===== src/rtl/wisc_pkg.sv =====
// Shared types for the unified-memory arbiter.
// Build option MEM_ARB_RR_EN (see mem_arb_pick) selects round-robin arbitration.
package wisc_pkg;

    typedef enum logic [1:0] {
        IDLE  = 2'd0,
        ISSUE = 2'd1,
        WAIT  = 2'd2,
        RESP  = 2'd3
    } arb_state_t;

    typedef enum logic {
        OWNER_I = 1'b0,
        OWNER_D = 1'b1
    } owner_t;

    localparam int MEM_LAT_DEFAULT = 4;

endpackage


===== src/rtl/mem_arb_pick.sv =====
// Combinational grant select between fetch (I) and load/store (D).
// MEM_ARB_RR_EN defined: round-robin on conflict (port not granted last wins).
// MEM_ARB_RR_EN undefined: fixed priority, D over I; i_last_grant is ignored.
module mem_arb_pick
    import wisc_pkg::*;
(
    input  logic   i_ireq,
    input  logic   i_dreq,
    input  owner_t i_last_grant,
    output logic   o_grant,
    output owner_t o_winner
);

    // Winner selection; a lone requester always wins
    always_comb begin
        o_grant  = i_ireq | i_dreq;
        o_winner = OWNER_I;
`ifdef MEM_ARB_RR_EN
        if (i_ireq && i_dreq)
            o_winner = (i_last_grant == OWNER_I) ? OWNER_D : OWNER_I;
        else if (i_dreq)
            o_winner = OWNER_D;
`else
        if (i_dreq)
            o_winner = OWNER_D;
`endif
    end

`ifndef MEM_ARB_RR_EN
    logic w_unused_last;
    assign w_unused_last = (i_last_grant == OWNER_D);
`endif

endmodule


===== src/rtl/mem_arbiter.sv =====
// Shares one single-port fixed-latency memory between the fetch and
// load/store ports, one transaction at a time (IDLE/ISSUE/WAIT/RESP).
// Build option MEM_ARB_RR_EN: round-robin instead of fixed D-over-I priority.
// The latched owner doubles as the last-grant record: it is written at every
// grant and resets to OWNER_I, so no separate flop is needed.
// MEM_LAT must be >= 1.
module mem_arbiter
    import wisc_pkg::*;
#(
    parameter int ADDR_W  = 16,
    parameter int DATA_W  = 16,
    parameter int MEM_LAT = MEM_LAT_DEFAULT
) (
    input  logic              clk,
    input  logic              rst_n,
    input  logic              i_req,
    input  logic [ADDR_W-1:0] i_addr,
    output logic [DATA_W-1:0] i_rdata,
    output logic              i_ack,
    input  logic              d_req,
    input  logic              d_wr,
    input  logic [ADDR_W-1:0] d_addr,
    input  logic [DATA_W-1:0] d_wdata,
    output logic [DATA_W-1:0] d_rdata,
    output logic              d_ack,
    output logic              mem_en,
    output logic              mem_wr,
    output logic [ADDR_W-1:0] mem_addr,
    output logic [DATA_W-1:0] mem_wdata,
    input  logic [DATA_W-1:0] mem_rdata,
    output logic              busy
);

    localparam int CNT_W = $clog2(MEM_LAT + 1);

    arb_state_t        r_state, w_next;
    owner_t            r_owner, w_winner;
    logic              w_grant;
    logic              r_wr;
    logic [ADDR_W-1:0] r_addr;
    logic [DATA_W-1:0] r_wdata;
    logic [DATA_W-1:0] r_i_rdata, r_d_rdata;
    logic [CNT_W-1:0]  r_cnt;
    logic              w_last;

    mem_arb_pick u_pick (
        .i_ireq       (i_req),
        .i_dreq       (d_req),
        .i_last_grant (r_owner),
        .o_grant      (w_grant),
        .o_winner     (w_winner)
    );

    assign w_last = (r_cnt == CNT_W'(1));

    // State register
    always_ff @(posedge clk or negedge rst_n) begin
        if (!rst_n) r_state <= IDLE;
        else        r_state <= w_next;
    end

    // Next state and strobes
    always_comb begin
        w_next = r_state;
        mem_en = 1'b0;
        mem_wr = 1'b0;
        i_ack  = 1'b0;
        d_ack  = 1'b0;
        busy   = (r_state != IDLE);
        case (r_state)
            IDLE:  if (w_grant) w_next = ISSUE;
            ISSUE: begin
                mem_en = 1'b1;
                mem_wr = r_wr;
                w_next = WAIT;
            end
            WAIT:  if (w_last) w_next = RESP;
            RESP: begin
                i_ack  = (r_owner == OWNER_I);
                d_ack  = (r_owner == OWNER_D);
                w_next = IDLE;
            end
            default: w_next = IDLE;
        endcase
    end

    // Grant latch, latency counter and read-data capture
    always_ff @(posedge clk or negedge rst_n) begin
        if (!rst_n) begin
            r_owner   <= OWNER_I;
            r_wr      <= 1'b0;
            r_addr    <= '0;
            r_wdata   <= '0;
            r_cnt     <= '0;
            r_i_rdata <= '0;
            r_d_rdata <= '0;
        end else begin
            case (r_state)
                IDLE: if (w_grant) begin
                    r_owner <= w_winner;
                    if (w_winner == OWNER_D) begin
                        r_addr  <= d_addr;
                        r_wr    <= d_wr;
                        r_wdata <= d_wdata;
                    end else begin
                        r_addr  <= i_addr;
                        r_wr    <= 1'b0;
                        r_wdata <= '0;
                    end
                end
                ISSUE: r_cnt <= CNT_W'(MEM_LAT);
                WAIT: begin
                    r_cnt <= r_cnt - CNT_W'(1);
                    if (w_last && !r_wr) begin
                        if (r_owner == OWNER_D) r_d_rdata <= mem_rdata;
                        else                    r_i_rdata <= mem_rdata;
                    end
                end
                default: ;
            endcase
        end
    end

    assign mem_addr  = r_addr;
    assign mem_wdata = r_wdata;
    assign i_rdata   = r_i_rdata;
    assign d_rdata   = r_d_rdata;

endmodule


===== config.mk =====
export PLATFORM = ihp-sg13g2
export DESIGN_NAME = mem_arbiter
export DESIGN_NICKNAME = d
export VERILOG_FILES = /design/src/rtl/wisc_pkg.sv /design/src/rtl/mem_arb_pick.sv /design/src/rtl/mem_arbiter.sv
export SDC_FILE = /design/constraint.sdc
export NUM_CORES = 1
export LEC_CHECK = 0
export BUFFER_PORTS_ARGS = -buffer_cell sg13g2_buf_2
export CAP_MARGIN = 20
export CORE_UTILIZATION = 44
export DETAILED_ROUTE_END_ITERATION = 10
export PLACE_DENSITY = 0.82
export RECOVER_POWER = 25
export SLEW_MARGIN = 20
export SYNTH_ARGS = -nofsm -noshare
export SYNTH_HDL_FRONTEND = slang
export SYNTH_HIERARCHICAL = 1
export SYNTH_SLANG_ARGS = --single-unit

===== constraint.sdc =====
create_clock -name clk -period 1 [get_ports clk]
set_input_delay 0.1 -clock clk [delete_from_list [all_inputs] [get_ports clk]]
set_output_delay 0.1 -clock clk [all_outputs]
set_load 0.02 [all_outputs]

==> reports/qor.yml, run 1 <==
status:
  status: "finished, violations left"
  failed_checks: "fanout limit, setup timing"
clocking:
  cts_tree: "done"
  root_buffer: "buf_4"
  cts_buffers: 17
  htreeDepth: 4
  clk_pin_slew_worst_paths_ps: 30
  cts.path.max_buffers: 2
  cts.sinks: 71
  clock_latency_ps: 340
timing:
  fin_crit_sh: 1.05
  hold_viol_final: 0
  tightest_slew_ps: 232
  drv_fanout: 1
  slew-limit-headroom: 0.907
  max_freq_ghz: 0.955
  finClkSkew_ps: 10.9
  period_needed_ps: 1050
  rsz0062_at_grt: "yes"
  setup_ws_ps: -47.6
  setup_viol: 28
  slew_violations: 0
layout:
  drive_above_1_share: 0.420
  fin_cells: 438
  nets: 500
  syn_to_final_growth_pct: 46.1
  num_antenna_cells: 0
placed_design:
  port_buffers: 137
  hpwl_mm: 9.44
  place_congestion: 0.587
  place_inst: 384
setup_path:
  end_kind: "primary output"
  r2r_slack_ps: -30
  cp-start-kind: "register"
  reg2reg_depth: 5
  r2r-start: "r_wr$_DFFE_PN0P_"
  cp_max_fo: 4
  critical_path_class: "reg2out"
  critPathArrivalTime_ps: 950
  crit_required_ps: 900
  reg2reg_to: "i_rdata[12]$_DFFE_PN0P_"
grt:
  grt_max_degree: 17
  grt_pass1_vias: 2608
  grt_pass1_wl_mm: 18.6
  antenna_found_initial: 0
  overflow: 0
  grt_usage: 0.0783
floorplanning:
  nWellTaps: 0
  io_pins: 138
  die_area_sq_um: 21800
  floorplan.initialDensity: 0.453
  rows: 29
  core_sq_um: 12300
  die_w_um: 148
  die_y_um: 148
worst_hold_path:
  min_to: "mem_wdata[7]$_DFFE_PN0P_"
  hp-start: "d_wdata[7]"
  hold_depth: 3
  hp-class: "in2reg"
yosys:
  syn_inst: 216
  synth_cell_types: 22
  syn-cell-area_sq_um: 5580
  avgSynthCellArea_sq_um: 25.8
  synth_top_area_frac: 0.623
  yosys-top-cells-count: "mux2_1 (82), dfrbpq_1 (71), and2_1 (19)"
  synth_area_leaders: "dfrbpq_1 (62%), mux2_1 (27%), and2_1 (3.1%), buf_1 (0.91%), buf_8 (0.84%)"
  ys_warn_count: 4
  ys.flop_type: "dfrbpq_1"
  yosysTopAreaCell: "dfrbpq_1"
  synth_most_common_cell: "mux2_1"
  seq_area_frac_synth: 0.623
  ys_ff_latch: 71
  syn_nets: 285
route:
  via_count: 2285
  drc_errors: 0
  finalWirelength_mm: 12.4
  dr.first_iter.drc_count: 111
  drt_first_pass_iters: 4
  wl_per_cell_um: 28.3
  drtAntennaViolNets: 0
  viasPerCell: 5.22
pwr:
  power.leakage_nw: 336
  cellPowerDensity_nw_per_um2: 1530
  vdd_drop_max_mv: 13.5
  total_power_mw: 12.5
run:
  timing.max_cap.violations: 0
what timing repair did:
action | 4_1_cts | 5_1_grt
setup endpoints to repair | 20 | 58
hold buffers | 16 | 2
pin swaps | 1 | 3
setup buffers | 6 | 4
gates resized for setup | 20 | 10
endpoints found under the hold margin | 32 | 2
critical path: stages (launching register included):
cell and delay [ps]:
dfrbpq_2 200, buf_8 80, buf_16 60, nor2b_2 90, and2_1 100, buf_8 80
logic make-up after synthesis:
kind of cell / synth area share
compound gates: 0.0101
simple gates: 0.0718
buf+inv: 0.0260
mux: 0.266
xor+xnor: 0.00260
flops: 0.623
worst max path at each step:
stage / end / start / slack (ps)
after floorplan: d_rdata[10]$_DFFE_PN0P_ / r_state[0]$_DFFE_PN0P_ / -90
after global placement: d_rdata[6]$_DFFE_PN0P_ / r_state[0]$_DFFE_PN0P_ / 20
after detailed placement: i_rdata[10]$_DFFE_PN0P_ / r_state[0]$_DFFE_PN0P_ / -9
after CTS: mem_wr / r_state[0]$_DFFE_PN0P_ / -60
after global routing: mem_wr / r_state[0]$_DFFE_PN0P_ / -110
final: mem_wr / r_state[0]$_DFFE_PN0P_ / -50
cell type report:
type	instances	area [sq um]
sequential	71	3480
fill	571	4150
timing repair buffer	209	2250
multi-input combinational	130	1970
clock buffer	17	392
clock inverter	9	49.0
inverter	2	10.9
cells in the final DEF, fill, tap and decap left out, types with 2 or more instances in the layout:
cell,count
buf_2,141
mux2_1,82
dfrbpq_1,68
buf_1,31
buf_8,29
and2_1,19
dlygate4sd3_1,18
inv_1,11
buf_4,5
or2_1,4
nor3_2,3
nand2b_1,3
o21ai_1,3
dfrbpq_2,3
and3_1,2
nand2_1,2
a21oi_1,2
nor2b_1,2
buf_16,2
through the flow:
| stage | instance area, sq um | worst slack [ps] | hold slack, ps | setup TNS (ps) | utilization |
|---|---|---|---|---|---|
| after floorplan | 5590 | -87.9 | 197 | -1760 | - |
| after global placement | 7150 | 15.2 | 300 | 0 | 0.580 |
| after detailed placement | 7150 | -9.49 | 301 | -73.1 | 0.580 |
| after CTS | 8050 | -57.1 | 14.0 | -262 | 0.654 |
| after global routing | 8160 | -108 | 2.10 | -2480 | 0.663 |
| final | 8160 | -47.6 | 22.2 | -467 | 0.663 |
flip-flops by register name, summed over array words and instances (netlist names):
name and count:
d_rdata 16, r_owner 1, mem_addr 16, r_cnt 3
mem_wdata 16, r_state 2, r_wr 1, i_rdata 16
layer usage:
metal   vias up  share of wire  GRT usage  wire [um]
Metal3       12           0.46      0.129       5720
Metal5        -              0          0          0
Metal2     1023           0.53      0.191       6590
Metal4        0         0.0060          0         74
Metal1     1250              -          -          -
power breakdown:
group          switching (mW)  internal, mW
Clock                   0.780          1.23
Combinational            1.88          2.28
Sequential              0.492          5.79
No activity file was read; power rests on OpenSTA's default activity.
==> run 2: changes to the inputs <==
--- a/config.mk
+++ b/config.mk
@@ -9,5 +9,6 @@
 export CAP_MARGIN = 20
-export CORE_UTILIZATION = 44
+export CORE_UTILIZATION = 45
+export CTS_BUF_LIST = sg13g2_buf_2
 export DETAILED_ROUTE_END_ITERATION = 10
-export PLACE_DENSITY = 0.82
+export PLACE_DENSITY = 0.84
 export RECOVER_POWER = 25
--- a/constraint.sdc
+++ b/constraint.sdc
@@ -3,2 +3,2 @@
 set_output_delay 0.1 -clock clk [all_outputs]
-set_load 0.02 [all_outputs]
+set_load 0.1 [all_outputs]
==> run 2 against run 1 <==
Compared with the run above: the flow still finishes with violations (fanout limit, setup timing); die area fell by 1.7%; combinational power grew 96%; sequential share of layout area down 1.3 points; critical path type is now reg2reg; critical endpoint is now i_rdata[13]$_DFFE_PN0P_.
==> reports/qor.yml, run 2 (synthesis gave the netlist of run 1 again) <==
placed_design:
  port_buffers: 137  # unchanged
  place_inst: 383  # was 384
  place_congestion: 0.574  # was 0.587
  hpwl_mm: 9.52  # was 9.44 mm
  place_ws_ps: -53.1  # was -9.49 ps
timing:
  slew_violations: 0  # unchanged
  max_freq_ghz: 0.911  # was 0.955 GHz
  slew-limit-headroom: 0.909  # was 0.907
  period_needed_ps: 1100  # was 1050 ps
  drv_fanout: 1  # unchanged
  hold_viol_final: 0  # unchanged
  finClkSkew_ps: 11.9  # was 10.9 ps
  tightest_slew_ps: 229  # was 232 ps
  setup_ws_ps: -97.1  # was -47.6 ps
  hold-worst-slack_ps: 46.7  # was 22.2 ps
  setup_viol: 37  # was 28
  fin_crit_sh: 1.10  # was 1.05
  rsz0062_at_grt: "yes"  # unchanged
floorplanning:
  die_area_sq_um: 21400  # was 21,800 sq um
  die_y_um: 146  # was 148 um
  rows: 29  # unchanged
  die_w_um: 146  # was 148 um
  floorplan.initialDensity: 0.459  # was 0.453
  core_sq_um: 12200  # was 12,300 sq um
  nWellTaps: 0  # unchanged
  io_pins: 138  # unchanged
layout:
  num_antenna_cells: 0  # unchanged
  fin_cells: 470  # was 438
  syn_to_final_growth_pct: 50.8  # was 46.1%
  final_common_cell: "buf_2"  # unchanged
  nFillCells: 524  # was 571
  drive_above_1_share: 0.409  # was 0.420
  nets: 526  # was 500
  layout_common_cells: "buf_2 (164), mux2_1 (82), dfrbpq_1 (68), dlygate4sd3_1 (44), buf_1 (32)"  # was buf_2 (141), mux2_1 (82), dfrbpq_1 (68), buf_1 (31), buf_8 (29)
grt:
  gr-usage-metal3: 0.125  # was 0.129
  grt_usage: 0.0801  # was 0.0783
  grtUsagemetal2: 0.204  # was 0.191
  overflow: 0  # unchanged
  metal4_usage: 0  # unchanged
  grt_max_degree: 17  # unchanged
  antenna_found_initial: 0  # unchanged
  grt_pass1_vias: 2545  # was 2,608
  grt_pass1_wl_mm: 18.6  # about the same
  busiest_layer: "Metal2"  # unchanged
status:
  status: "finished, violations left"  # unchanged
  failed_checks: "fanout limit, setup timing"  # unchanged
route:
  viasPerCell: 5.18  # was 5.22
  dr.first_iter.drc_count: 151  # was 111
  wl_per_cell_um: 28.8  # was 28.3 um
  via_count: 2436  # was 2,285
  drtAntennaViolNets: 0  # unchanged
  drc_errors: 0  # unchanged
  dr_wl_metal4_um: 359  # was 74 um
  metal3WireLength_mm: 5.60  # was 5.72 mm
  metal2_length_mm: 7.60  # was 6.59 mm
  finalWirelength_mm: 13.6  # was 12.4 mm
  drt_first_pass_iters: 4  # unchanged
setup_path:
  critical_path_class: "reg2reg"  # was reg2out
  critPathArrivalTime_ps: 1320  # was 950 ps
  cp-start-kind: "register"  # unchanged
  end_kind: "register"  # was primary output
  crit_start: "r_state[0]$_DFFE_PN0P_"  # unchanged
  path_cells: "buf_1, or4_1, nor3_2, buf_8, mux2_1"  # was buf_8, buf_16, nor2b_2, and2_1, buf_8
  reg2reg_depth: 5  # unchanged
  max_stage_delay_ps: 210  # was 200 ps
  crit_required_ps: 1220  # was 900 ps
  cp_max_fo: 8  # was 4
  cp_slowest_cell: "dfrbpq_2"  # unchanged
  r2r-start: "r_state[0]$_DFFE_PN0P_"  # was r_wr$_DFFE_PN0P_
clocking:
  clk_pin_slew_worst_paths_ps: 70  # was 30 ps
  cts.sinks: 71  # unchanged
  cts_buffers: 17  # unchanged
  cts.path.max_buffers: 2  # unchanged
  root_buffer: "buf_2"  # was buf_4
  cts_tree: "done"  # unchanged
  htreeDepth: 4  # unchanged
  clock_latency_ps: 340  # about the same
pwr:
  cellPowerDensity_nw_per_um2: 1840  # was 1530 nW/um^2
  total_power_mw: 15.5  # was 12.5 mW
  power.leakage_nw: 314  # was 336 nW
  vdd_drop_max_mv: 21.6  # was 13.5 mV
worst_hold_path:
  hold_depth: 3  # unchanged
  hp-start: "d_addr[11]"  # was d_wdata[7]
  hp-class: "in2reg"  # unchanged
run:
  timing.max_cap.violations: 0  # unchanged
-- run 2: cell types whose count changed in the layout (fill, tap and decap cells not counted), moves of 2 or more --
cell,delta
and3_1,-2
and3_2,+2
buf_2,+23
buf_4,-3
buf_8,-16
dlygate4sd3_1,+26
-- run 2: worst max-delay path: cells and delay by family, from the launching register on --
kind                   cells  cell delay (ps)
buffers and inverters      2              220
multiplexers               1              160
AND/OR/NAND/NOR            2              390
flip-flops                 1              210
-- run 2: layout make-up --
class	count	area, sq um	share of cell area
Sequential cell	71	3480	0.414
Timing Repair Buffer	235	2700	0.321
Multi-Input combinational cell	130	1970	0.233
Clock buffer	23	209	0.0248
Clock inverter	9	49.0	0.00582
Inverter	2	12.7	0.00151
-- run 2: through the flow --
| stage | instance area, sq um | utilization | setup TNS (ps) |
|---|---|---|---|
| 2_1_floorplan | 5610 | - | -2080 |
| 4_1_cts | 7900 | 0.650 | -550 |
| 5_1_grt | 8420 | 0.693 | -5680 |
| 3_3_place_gp | 7080 | 0.582 | -124 |
| 3_5_place_dp | 7080 | 0.582 | -889 |
| 6_report | 8420 | 0.693 | -2610 |
-- run 2: what timing repair did --
item                                   in CTS  in global routing
endpoints found under the hold margin      36                 24
setup endpoints to repair                  34                 69
setup buffers                               9                  5
gates resized for setup                    30                 20
pin swaps                                   2                  1
hold buffers                               17                 27
-- run 2: layer usage --
metal   up-vias  part of all wire
Metal5        -                 0
Metal4        0             0.026
Metal3       42              0.41
Metal2     1088              0.56
Metal1     1306                 -
-- run 2: path summary, 6_finish.rpt --
| kind | endpoint | slack, ps |
|---|---|---|
| setup reg to reg | i_rdata[13]$_DFFE_PN0P_ | -100 |
| hold reg to reg | mem_addr[3]$_DFFE_PN0P_ | 320 |
| max in group asynchronous | mem_wdata[4]$_DFFE_PN0P_ | 80 |
| setup / recovery | i_rdata[13]$_DFFE_PN0P_ | -100 |
| min in group asynchronous | d_rdata[0]$_DFFE_PN0P_ | 400 |
| hold / removal | mem_addr[11]$_DFFE_PN0P_ | 50 |
-- run 2: power by group --
part	internal [mW]	switching [mW]
sequential	5.75	0.486
combinational	2.45	5.69
clock	0.471	0.672
